## config.mk

```make
export PLATFORM = ihp-sg13g2
export DESIGN_NAME = carry_la_slice_flat
export DESIGN_NICKNAME = d
export VERILOG_FILES = /design/src/rtl/carry_la_slice_if.sv /design/src/rtl/carry_la_slice.sv /design/src/flat_wrapper.sv
export SDC_FILE = /design/constraint.sdc
export NUM_CORES = 1
export LEC_CHECK = 0
export BUFFER_PORTS_ARGS = -buffer_cell sg13g2_buf_2
export CAP_MARGIN = 20
export CORE_AREA = 20 20 83 86
export DETAILED_ROUTE_END_ITERATION = 7
export DIE_AREA = 0 0 103 106
export PLACE_DENSITY = 0.6
export SYNTH_ARGS = -nofsm -noshare
export SYNTH_HDL_FRONTEND = slang
export SYNTH_SLANG_ARGS = --single-unit
export TNS_END_PERCENT = 10
```

## constraint.sdc

```tcl
create_clock -name clk -period 1.4 [get_ports clk]
set_input_delay 0.35 -clock clk [delete_from_list [all_inputs] [get_ports clk]]
set_output_delay 0.35 -clock clk [all_outputs]
set_load 0.05 [all_outputs]
```

## src/rtl/carry_la_slice_if.sv

```systemverilog
// Operand/result bundle for carry_la_slice; master drives operands, slave is the adder slice.
// Carries the ovf signal only when CARRY_LA_SLICE_OVF_EN is defined.
interface carry_la_slice_if #(
    parameter int WIDTH = 4
);
    logic             in_valid;
    logic [WIDTH-1:0] a;
    logic [WIDTH-1:0] b;
    logic             cin;
    logic             out_valid;
    logic [WIDTH-1:0] sum;
    logic [WIDTH-1:0] gen;
    logic [WIDTH-1:0] prop;
    logic             grp_g;
    logic             grp_p;
    logic             cout;
`ifdef CARRY_LA_SLICE_OVF_EN
    logic             ovf;

    modport master (
        output in_valid, a, b, cin,
        input  out_valid, sum, gen, prop, grp_g, grp_p, cout, ovf
    );
    modport slave (
        input  in_valid, a, b, cin,
        output out_valid, sum, gen, prop, grp_g, grp_p, cout, ovf
    );
`else
    modport master (
        output in_valid, a, b, cin,
        input  out_valid, sum, gen, prop, grp_g, grp_p, cout
    );
    modport slave (
        input  in_valid, a, b, cin,
        output out_valid, sum, gen, prop, grp_g, grp_p, cout
    );
`endif
endinterface

```

## src/rtl/carry_la_slice.sv

```systemverilog
// Registered carry-lookahead adder slice with group generate/propagate for cascading.
// Optional signed-overflow output enabled by defining CARRY_LA_SLICE_OVF_EN.
module carry_la_slice #(
    parameter int WIDTH = 4
) (
    input  logic           clk,
    input  logic           rst_n,
    carry_la_slice_if.slave bus
);
    logic [WIDTH-1:0] gen_d;
    logic [WIDTH-1:0] prop_d;
    logic [WIDTH-1:0] sum_d;
    logic [WIDTH:0]   carry;
    logic [WIDTH-1:0] gen_term;
    logic [WIDTH-1:0] prop_run;

    logic             out_valid_q;
    logic [WIDTH-1:0] sum_q;
    logic [WIDTH-1:0] gen_q;
    logic [WIDTH-1:0] prop_q;
    logic             grp_g_q;
    logic             grp_p_q;
    logic             cout_q;

    assign gen_d    = bus.a & bus.b;
    assign prop_d   = bus.a ^ bus.b;
    assign carry[0] = bus.cin;

    // Each carry is an independent sum of products over bits 0..gi, so no
    // carry depends on a lower-order carry signal.
    genvar gi;
    generate
        for (gi = 0; gi < WIDTH; gi++) begin : g_lookahead
            always_comb begin
                logic term_or;
                logic prod;
                term_or = 1'b0;
                for (int j = 0; j <= gi; j++) begin
                    prod = gen_d[j];
                    for (int k = j + 1; k <= gi; k++) begin
                        prod = prod & prop_d[k];
                    end
                    term_or = term_or | prod;
                end
                gen_term[gi] = term_or;
            end

            assign prop_run[gi]  = &prop_d[gi:0];
            assign carry[gi + 1] = gen_term[gi] | (prop_run[gi] & bus.cin);
            assign sum_d[gi]     = prop_d[gi] ^ carry[gi];
        end
    endgenerate

    always_ff @(posedge clk or negedge rst_n) begin
        if (!rst_n) begin
            out_valid_q <= 1'b0;
            sum_q       <= '0;
            gen_q       <= '0;
            prop_q      <= '0;
            grp_g_q     <= 1'b0;
            grp_p_q     <= 1'b0;
            cout_q      <= 1'b0;
        end else begin
            out_valid_q <= bus.in_valid;
            if (bus.in_valid) begin
                sum_q   <= sum_d;
                gen_q   <= gen_d;
                prop_q  <= prop_d;
                grp_g_q <= gen_term[WIDTH-1];
                grp_p_q <= prop_run[WIDTH-1];
                cout_q  <= carry[WIDTH];
            end
        end
    end

    assign bus.out_valid = out_valid_q;
    assign bus.sum       = sum_q;
    assign bus.gen       = gen_q;
    assign bus.prop      = prop_q;
    assign bus.grp_g     = grp_g_q;
    assign bus.grp_p     = grp_p_q;
    assign bus.cout      = cout_q;

`ifdef CARRY_LA_SLICE_OVF_EN
    logic ovf_q;

    // Two's-complement overflow: carry into the sign bit differs from carry out.
    always_ff @(posedge clk or negedge rst_n) begin
        if (!rst_n) begin
            ovf_q <= 1'b0;
        end else if (bus.in_valid) begin
            ovf_q <= carry[WIDTH] ^ carry[WIDTH-1];
        end
    end

    assign bus.ovf = ovf_q;
`endif
endmodule

```

## src/flat_wrapper.sv

```systemverilog
// flat-port wrapper written by rule: the top's interface ports become plain ports
module carry_la_slice_flat 
#(
    parameter int WIDTH = 4
)
  (clk, rst_n, bus_in_valid, bus_a, bus_b, bus_cin, bus_out_valid, bus_sum, bus_gen, bus_prop, bus_grp_g, bus_grp_p, bus_cout);
  carry_la_slice_if #(.WIDTH(WIDTH)) bus_i ();
  input  logic clk;
  input  logic rst_n;
  input wire logic [$bits(bus_i.in_valid)-1:0] bus_in_valid;
  input wire logic [$bits(bus_i.a)-1:0] bus_a;
  input wire logic [$bits(bus_i.b)-1:0] bus_b;
  input wire logic [$bits(bus_i.cin)-1:0] bus_cin;
  output wire logic [$bits(bus_i.out_valid)-1:0] bus_out_valid;
  output wire logic [$bits(bus_i.sum)-1:0] bus_sum;
  output wire logic [$bits(bus_i.gen)-1:0] bus_gen;
  output wire logic [$bits(bus_i.prop)-1:0] bus_prop;
  output wire logic [$bits(bus_i.grp_g)-1:0] bus_grp_g;
  output wire logic [$bits(bus_i.grp_p)-1:0] bus_grp_p;
  output wire logic [$bits(bus_i.cout)-1:0] bus_cout;
  assign bus_i.in_valid = bus_in_valid;
  assign bus_i.a = bus_a;
  assign bus_i.b = bus_b;
  assign bus_i.cin = bus_cin;
  assign bus_out_valid = bus_i.out_valid;
  assign bus_sum = bus_i.sum;
  assign bus_gen = bus_i.gen;
  assign bus_prop = bus_i.prop;
  assign bus_grp_g = bus_i.grp_g;
  assign bus_grp_p = bus_i.grp_p;
  assign bus_cout = bus_i.cout;
  carry_la_slice #(.WIDTH(WIDTH)) u_core (.clk(clk), .rst_n(rst_n), .bus(bus_i));
endmodule
```

==> results of run 1 <==
cells by family after synthesis:
group | Yosys count
and+or+nand+nor | 23
AOI/OAI and AO/OA | 20
DFF | 16
buffers and inverters | 9
xor gates and xnor gates | 7
muxes | 6
path summary, 6_finish.rpt:
kind | to | cells past startpoint | slack [ps]
worst min-delay path | u_core.bus.gen[3] | 2 | 300
max in group asynchronous | u_core.bus.prop[1] | 2 | 770
min in group asynchronous | u_core.bus.sum[3] | 1 | 340
worst max register to register | u_core.bus.sum[3] | 2 | 960
worst min register to register | u_core.bus.gen[3] | 2 | 300
worst max-delay path | u_core.bus.sum[2] | 6 | 450
worst register-to-register path, stage by stage, from the launching register on:
cell and delay (ps):
dfrbpq_1 180, a21oi_1 90, nand2_2 60
flip-flops by register name, indices dropped and copies added (netlist names):
signal                count
u_core.bus.grp_g          1
u_core.bus.grp_p          1
u_core.bus.cout           1
u_core.bus.prop           4
u_core.bus.sum            4
u_core.bus.gen            4
u_core.bus.out_valid      1
metal layers:
| layer | vias to the layer above | track usage | routed length [um] |
|---|---|---|---|
| Metal4 | 0 | 0 | 21 |
| Metal1 | 357 | - | - |
| Metal3 | 4 | 0.06287 | 1237 |
| Metal2 | 266 | 0.09701 | 1472 |
| Metal5 | - | 0 | 0 |
through the flow:
stage | setup WS [ps] | cells | power (uW)
after detailed placement | 267.8 | 111 | 947.3
after CTS | 470.2 | 116 | 1116
after floorplan | 440.9 | 81 | 860.7
after global placement | 278.0 | 111 | 946.1
final | 454.5 | 116 | 1105
after global routing | 424.7 | 116 | 1156
layout make-up:
| class | instances | area (um^2) | share of cell area |
|---|---|---|---|
| Inverter | 7 | 38.10 | 0.02167 |
| Timing Repair Buffer | 32 | 281.2 | 0.1600 |
| Sequential cell | 16 | 783.8 | 0.4458 |
| Clock buffer | 5 | 45.36 | 0.02580 |
| Multi-Input combinational cell | 56 | 609.6 | 0.3467 |
layout by cell type (no fill, tap or decap), types with 4 or more instances in the layout:
| cell type | count |
|---|---|
| xnor2_1 | 6 |
| a21oi_1 | 6 |
| dfrbpq_1 | 16 |
| buf_1 | 5 |
| inv_1 | 7 |
| mux2_1 | 6 |
| o21ai_1 | 9 |
| nor2_1 | 9 |
| or2_1 | 4 |
| buf_2 | 32 |
Yosys cell counts, drive strengths merged:
| cell | n | share of area |
|---|---|---|
| dfrbpq | 16 | 0.54 |
| nor2 | 9 | 0.045 |
| o21ai | 9 | 0.056 |
| a21oi | 7 | 0.048 |
| inv | 7 | 0.026 |
| mux2 | 6 | 0.075 |
| xnor2 | 6 | 0.060 |
| or2 | 4 | 0.025 |
| a22oi | 3 | 0.023 |
| and2 | 3 | 0.019 |
| buf | 2 | 0.010 |
| nand3 | 2 | 0.013 |
| nor3 | 2 | 0.018 |
| a21o | 1 | 0.0088 |
| nand2 | 1 | 0.0075 |
| nand2b | 1 | 0.0063 |
| nor4 | 1 | 0.0075 |
| xor2 | 1 | 0.010 |
power by group:
| part | total, uW | internal (uW) | switching [uW] |
|---|---|---|---|
| clock network | 171 | 70.6 | 100 |
| registers | 691 | 675 | 16.1 |
| logic | 244 | 80.8 | 163 |
| total | 1110 | 826 | 279 |
==> flow_summary.toml, run 1 <==
[critical_path]
crit_path_end_kind = "register"
critPathMaxStageDelay_ps = 180
worstPathMaxFanout = 6
slowest_stage = "nor3_2"
r2r_start = "u_core.bus.sum[3]"
worst_setup_path_start_kind = "input port"
worstSetupPathType = "input port to register"
worstPathRequired_ps = 1470
startpoint = "bus_b[0]"
worst-path-buf-inv = 1
critPathTopFamily = "simple AND/OR/NAND/NOR gates"
worstPathArrival_ps = 1010
path_cells = "buf_2 > a21oi_2 > nor3_2 > nor2_1 > xor2_1 > mux2_1"

[grt]
antenna_found_initial = 0
grt_pass1_vias = 717
grt_overflow = 0
grt_max_degree = 9
track_usage = 0.03872
grt_pass1_wl_um = 4449

[power_and_ir_drop]
peakVddDrop_mv = 5.044
p_per_area_mw_per_mm2 = 628.8
p_leak_uw = 0.1336

[yosys]
synth-xor-area-share = 0.07027
ys_ff_latch = 16
synth_compound_area_frac = 0.1354
yosys.area_share.simple = 0.1405
synth_nets = 93
synth_comb_area_leader = "simple AND/OR/NAND/NOR gates"
ys_types = 20
synth_cells = 81
muxShareOfSynthArea = 0.07529
synth_area_per_cell_um2 = 17.85
yosys_warnings = 1
synth-seq-area-share = 0.5421
syn_area_mm2 = 0.001446

[clock_network]
cts_setup_buffers = 0
cts_inserted_buffers = 5
clock_path_buffers = 2
cts_tree = "built"
hold_buffers = 0
clk_latency_ps = 180
clock-sinks = 16
clock-root-buffer = "buf_2"
post_cts_resize_count = 0
h-tree-depth = 2
path_clk_slew_ps = 50

[finish]
drive_gt1_frac = 0.3017
final_nets = 130
final_util = 0.4659
antennaDiodeCount = 0
n_fill_cell = 241
syn_to_final_growth_pct = 21.58
design_area_mm2 = 0.001758

[timing]
rsz0062_at_grt = "no"
slew_violations = 0
tightest_slew_ps = 231.9
finalCritPeriodShare = 0.6754
relSlewSlack = 0.9075
max_clock_freq_ghz = 1.058
hold_violations = 0
fin_setup_tns_ps = 0
drv_fanout = 0
setup_viol = 0
holdWs_ps = 301.0
timing.final.crit_period_ps = 945.5
skew_ps = 0

[floorplan]
rows = 16
core_mm2 = 0.003774
dieWidth_um = 103
die_area_mm2 = 0.01092
die_h_um = 106
ios = 28
start_util = 0.3832
well_tap_count = 0

[routing]
routed_wl_um = 2731
drc = 0
wire_per_inst_um = 23.54
drtIter0Drc = 14
detail-route-antenna-nets = 0
num_vias = 627
first_pass_iters = 3
viasPerCell = 5.405

[place]
portBuffers = 27
placed_cell_area_mm2 = 0.001713
gp_congestion = 0.5292
dp_hpwl_um = 2230

[worst_hold_path]
min_from = "u_core.bus.gen[3]"
hold_path_class = "register to register"

[run]
drv_cap = 0

[outcome]
outcome = "complete, no violations"
Note: power is estimated with default switching activity, not from simulation.
==> run 2, diff against run 1 <==
--- a/config.mk
+++ b/config.mk
@@ -10,7 +10,7 @@
 export CORE_AREA = 20 20 83 86
 export DETAILED_ROUTE_END_ITERATION = 7
 export DIE_AREA = 0 0 103 106
-export PLACE_DENSITY = 0.6
+export PLACE_DENSITY = 0.63
 export SYNTH_ARGS = -nofsm -noshare
 export SYNTH_HDL_FRONTEND = slang
 export SYNTH_SLANG_ARGS = --single-unit
==> constraint.sdc (replaced) <==
create_clock -name clk -period 0.84 [get_ports clk]
set_input_delay 0.21 -clock clk [delete_from_list [all_inputs] [get_ports clk]]
set_output_delay 0.21 -clock clk [all_outputs]
set_load 0.05 [all_outputs]
==> flow_summary.toml, run 2 (synthesis results as in run 1) <==
[grt]
grt_util_metal2 = 0.1057
grt_overflow = 0
grt_pass1_wl_um = 4888
grt_max_degree = 9
track_usage = 0.04316
antenna_found_initial = 0
use_metal4 = 0
busiest_layer = "Metal2"
grt_pass1_vias = 806
grt_use_metal3 = 0.07176

[finish]
final_common_cell = "buf_2"
syn_to_final_growth_pct = 34.88
n_fill_cell = 235
design_area_mm2 = 0.001950
final_nets = 154
mostFrequentLayoutCells = "buf_2, buf_1, dfrbpq_1"
drive_gt1_frac = 0.3000
antennaDiodeCount = 0

[floorplan]
ios = 28
start_util = 0.3832
die_h_um = 106
die_area_mm2 = 0.01092
core_mm2 = 0.003774
dieWidth_um = 103
well_tap_count = 0
rows = 16

[critical_path]
worstPathRequired_ps = 630
worst_setup_path_start_kind = "register"
critPathTopFamily = "flip-flops"
crit_path_end_kind = "output pin"
worstPathMaxFanout = 2
worst-path-buf-inv = 1
path_cells = "buf_2"
rr_worst_depth = 2
worstPathArrival_ps = 540
slowest_stage = "dfrbpq_1"
worstSetupPathType = "register to output pin"
cp_num_cells = 1
critPathMaxStageDelay_ps = 200

[timing]
finalCritPeriodShare = 0.8883
slew_violations = 0
drv_fanout = 0
setup_viol = 0
tightest_slew_ps = 167.8
relSlewSlack = 0.9331
skew_ps = 0
max_clock_freq_ghz = 1.340
timing.final.crit_period_ps = 746.2
hold_violations = 0
rsz0062_at_grt = "no"

[clock_network]
cts_setup_buffers = 0
clock_path_buffers = 2
cts_inserted_buffers = 5
path_clk_slew_ps = 50
clock-root-buffer = "buf_2"
clock-sinks = 16
h-tree-depth = 2
post_cts_resize_count = 0
hold_buffers = 0
clk_latency_ps = 180
cts_tree = "built"

[outcome]
outcome = "complete, no violations"

[routing]
viasPerCell = 5.114
routed_wl_um = 3020
num_vias = 716
wire_per_inst_um = 21.57
detail-route-antenna-nets = 0
first_pass_iters = 4
drtIter0Drc = 20
drc = 0

[power_and_ir_drop]
p_leak_uw = 0.1227
power.total_uw = 1877
peakVddDrop_mv = 5.987
p_per_area_mw_per_mm2 = 962.5

[place]
portBuffers = 27
placed_cell_area_mm2 = 0.001905
gp_congestion = 0.5246
dp_hpwl_um = 2543

[run]
drv_cap = 0

[worst_hold_path]
hold_path_class = "input port to asynchronous set/reset pin"
## run 2: cell count changes in the layout (fill, tap and decap cells not counted)
cell	previous run	this run
buf_2	32	38
buf_1	5	22
buf_4	0	1
## run 2: stage by stage
step,instances,hold slack [ps],setup TNS [ps],utilization,setup slack (ps)
global placement,135,280.1,-303.9,0.5048,-66.88
finish,140,217.2,0,0.5168,93.84
floorplan,81,242.2,0,-,20.95
detailed placement,135,288.7,-453.7,0.5048,-102.0
CTS,140,213.9,0,0.5168,84.96
global route,140,202.3,0,0.5168,42.12
## run 2: report_power, final
group	internal (uW)	switching, uW
Sequential	1120	27.7
Combinational	161	282
Clock	118	164
## run 2: per-layer routing
layer / up-vias / wire length (um)
Metal1: 403 / -
Metal2: 307 / 1566
Metal3: 6 / 1416
Metal4: 0 / 37
Metal5: - / 0
## run 2: final timing paths
kind | from | to | slack (ps)
worst max-delay path | u_core.bus.prop[1] | bus_prop[1] | 90
worst min-delay path | rst_n | u_core.bus.gen[0] | 220
worst max register to register | u_core.bus.sum[3] | u_core.bus.sum[3] | 390
worst min register to register | u_core.bus.gen[3] | u_core.bus.gen[3] | 300
max in group asynchronous | rst_n | u_core.bus.prop[1] | 390
min in group clk | bus_in_valid | u_core.bus.gen[3] | 230
## run 2: final cells by class
| type | count | area (um^2) | area share |
|---|---|---|---|
| Timing Repair Buffer | 56 | 473.6 | 0.2428 |
| Clock buffer | 5 | 45.36 | 0.02326 |
| Inverter | 7 | 38.10 | 0.01953 |
| Sequential cell | 16 | 783.8 | 0.4019 |
| Multi-Input combinational cell | 56 | 609.6 | 0.3126 |
==> run 3, diff against run 2 <==
--- a/config.mk
+++ b/config.mk
@@ -10,7 +10,7 @@
 export CORE_AREA = 20 20 83 86
 export DETAILED_ROUTE_END_ITERATION = 7
 export DIE_AREA = 0 0 103 106
-export PLACE_DENSITY = 0.63
+export PLACE_DENSITY = 0.6
 export SYNTH_ARGS = -nofsm -noshare
 export SYNTH_HDL_FRONTEND = slang
 export SYNTH_SLANG_ARGS = --single-unit
==> constraint.sdc (replaced) <==
create_clock -name clk -period 0.8 [get_ports clk]
set_input_delay 0.2 -clock clk [delete_from_list [all_inputs] [get_ports clk]]
set_output_delay 0.2 -clock clk [all_outputs]
set_load 0.05 [all_outputs]
==> flow_summary.toml, run 3 (synthesis results as in run 1) <==
[clock_network]
clock_path_buffers = 2
clk_latency_ps = 180
h-tree-depth = 2
cts_tree = "built"
post_cts_resize_count = 0
cts_inserted_buffers = 5
clock-sinks = 16
cts_setup_buffers = 0
clock-root-buffer = "buf_2"
path_clk_slew_ps = 50
hold_buffers = 0

[power_and_ir_drop]
p_per_area_mw_per_mm2 = 1004
peakVddDrop_mv = 5.332
p_leak_uw = 0.1217

[floorplan]
ios = 28
dieWidth_um = 103
start_util = 0.3832
die_area_mm2 = 0.01092
rows = 16
core_mm2 = 0.003774
well_tap_count = 0
die_h_um = 106

[timing]
timing.final.crit_period_ps = 758.9
skew_ps = 0
hold_violations = 0
drv_fanout = 0
finalCritPeriodShare = 0.9486
holdWs_ps = 184.0
slew_violations = 0
rsz0062_at_grt = "no"
relSlewSlack = 0.9349
setup_viol = 0
max_clock_freq_ghz = 1.318
tightest_slew_ps = 163.3

[grt]
grt_max_degree = 9
grt_pass1_vias = 821
antenna_found_initial = 0
grt_pass1_wl_um = 5018
track_usage = 0.04422
grt_overflow = 0

[routing]
routed_wl_um = 3177
drc = 0
num_vias = 727
wire_per_inst_um = 22.69
drtIter0Drc = 40
first_pass_iters = 4
viasPerCell = 5.193
detail-route-antenna-nets = 0

[critical_path]
path_cells = "buf_2 > a21oi_2 > nor3_2 > o21ai_1 > mux2_1 > nand2_2"
worstPathRequired_ps = 870
critPathMaxStageDelay_ps = 160
reg2reg_slack_ps = 350
r2r-end = "u_core.bus.sum[3]"
rr_worst_depth = 2
slowest_stage = "nor3_2"
r2r_start = "u_core.bus.sum[3]"
worst-path-buf-inv = 1
worst_setup_path_start_kind = "input port"
critPathTopFamily = "simple AND/OR/NAND/NOR gates"
worstSetupPathType = "input port to register"
crit_path_end_kind = "register"
worstPathMaxFanout = 5
worstPathArrival_ps = 830

[finish]
final_util = 0.5236
final_nets = 154
drive_gt1_frac = 0.3071
final_common_cell = "buf_2"
n_fill_cell = 231
mostFrequentLayoutCells = "buf_2, buf_1, dfrbpq_1"
multiInputGateArea_um2 = 611.5
antennaDiodeCount = 0
regArea_um2 = 783.8
syn_to_final_growth_pct = 36.64

[place]
portBuffers = 27
dp_hpwl_um = 2653
gp_congestion = 0.5419

[worst_hold_path]
hold_path_class = "input port to asynchronous set/reset pin"

[outcome]
outcome = "complete, no violations"

[run]
drv_cap = 0
[run 3: cell count changes in the layout (fill, tap and decap cells not counted)]
| cell | previous run | this run |
|---|---|---|
| and2_1 | 3 | 2 |
| and2_2 | 0 | 1 |
| buf_2 | 38 | 37 |
| buf_4 | 1 | 0 |
| buf_8 | 0 | 2 |
[run 3: worst max path at each step]
stage	start	to	slack, ps	cells past startpoint
6_report	bus_a[0]	u_core.bus.sum[3]	40	6
5_1_grt	bus_a[0]	u_core.bus.sum[3]	1	6
4_1_cts	bus_a[0]	u_core.bus.sum[3]	50	6
3_5_place_dp	bus_a[0]	u_core.bus.sum[3]	-150	6
3_3_place_gp	bus_b[0]	u_core.bus.sum[2]	-100	6
2_1_floorplan	bus_b[1]	u_core.bus.sum[3]	-0.8	5
[run 3: worst reg2reg max path, stage by stage, from the launching register on]
cell and delay (ps):
dfrbpq_1 180, a21oi_1 100, nand2_2 60
[run 3: final cells by class]
type                            instances  share of cell area
Multi-Input combinational cell         56              0.3095
Timing Repair Buffer                   56              0.2516
Inverter                                7             0.01928
Sequential cell                        16              0.3967
Clock buffer                            5             0.02296
[run 3: power by group]
part / internal (uW) / switching [uW]
combinational: 174 / 302
sequential: 1180 / 28.0
clock: 124 / 177
total: 1480 / 507
[run 3: routing by layer]
metal,track usage,vias to the layer above,wire length [um]
Metal3,0.07538,4,1522
Metal2,0.1057,316,1641
Metal5,0,-,0
Metal4,0,0,13
Metal1,-,407,-
[run 3: metrics by stage]
step                TNS (ps)  area (um^2)  setup WS (ps)  instances  power (uW)
finish                     0         1976          41.10        140        1985
global route               0         1976          1.030        140        2069
CTS                        0         1976          54.09        140        2000
detailed placement    -779.3         1931         -145.4        135        1705
global placement      -520.3         1931         -98.82        135        1694
floorplan            -0.7522         1448        -0.7522         81        1507
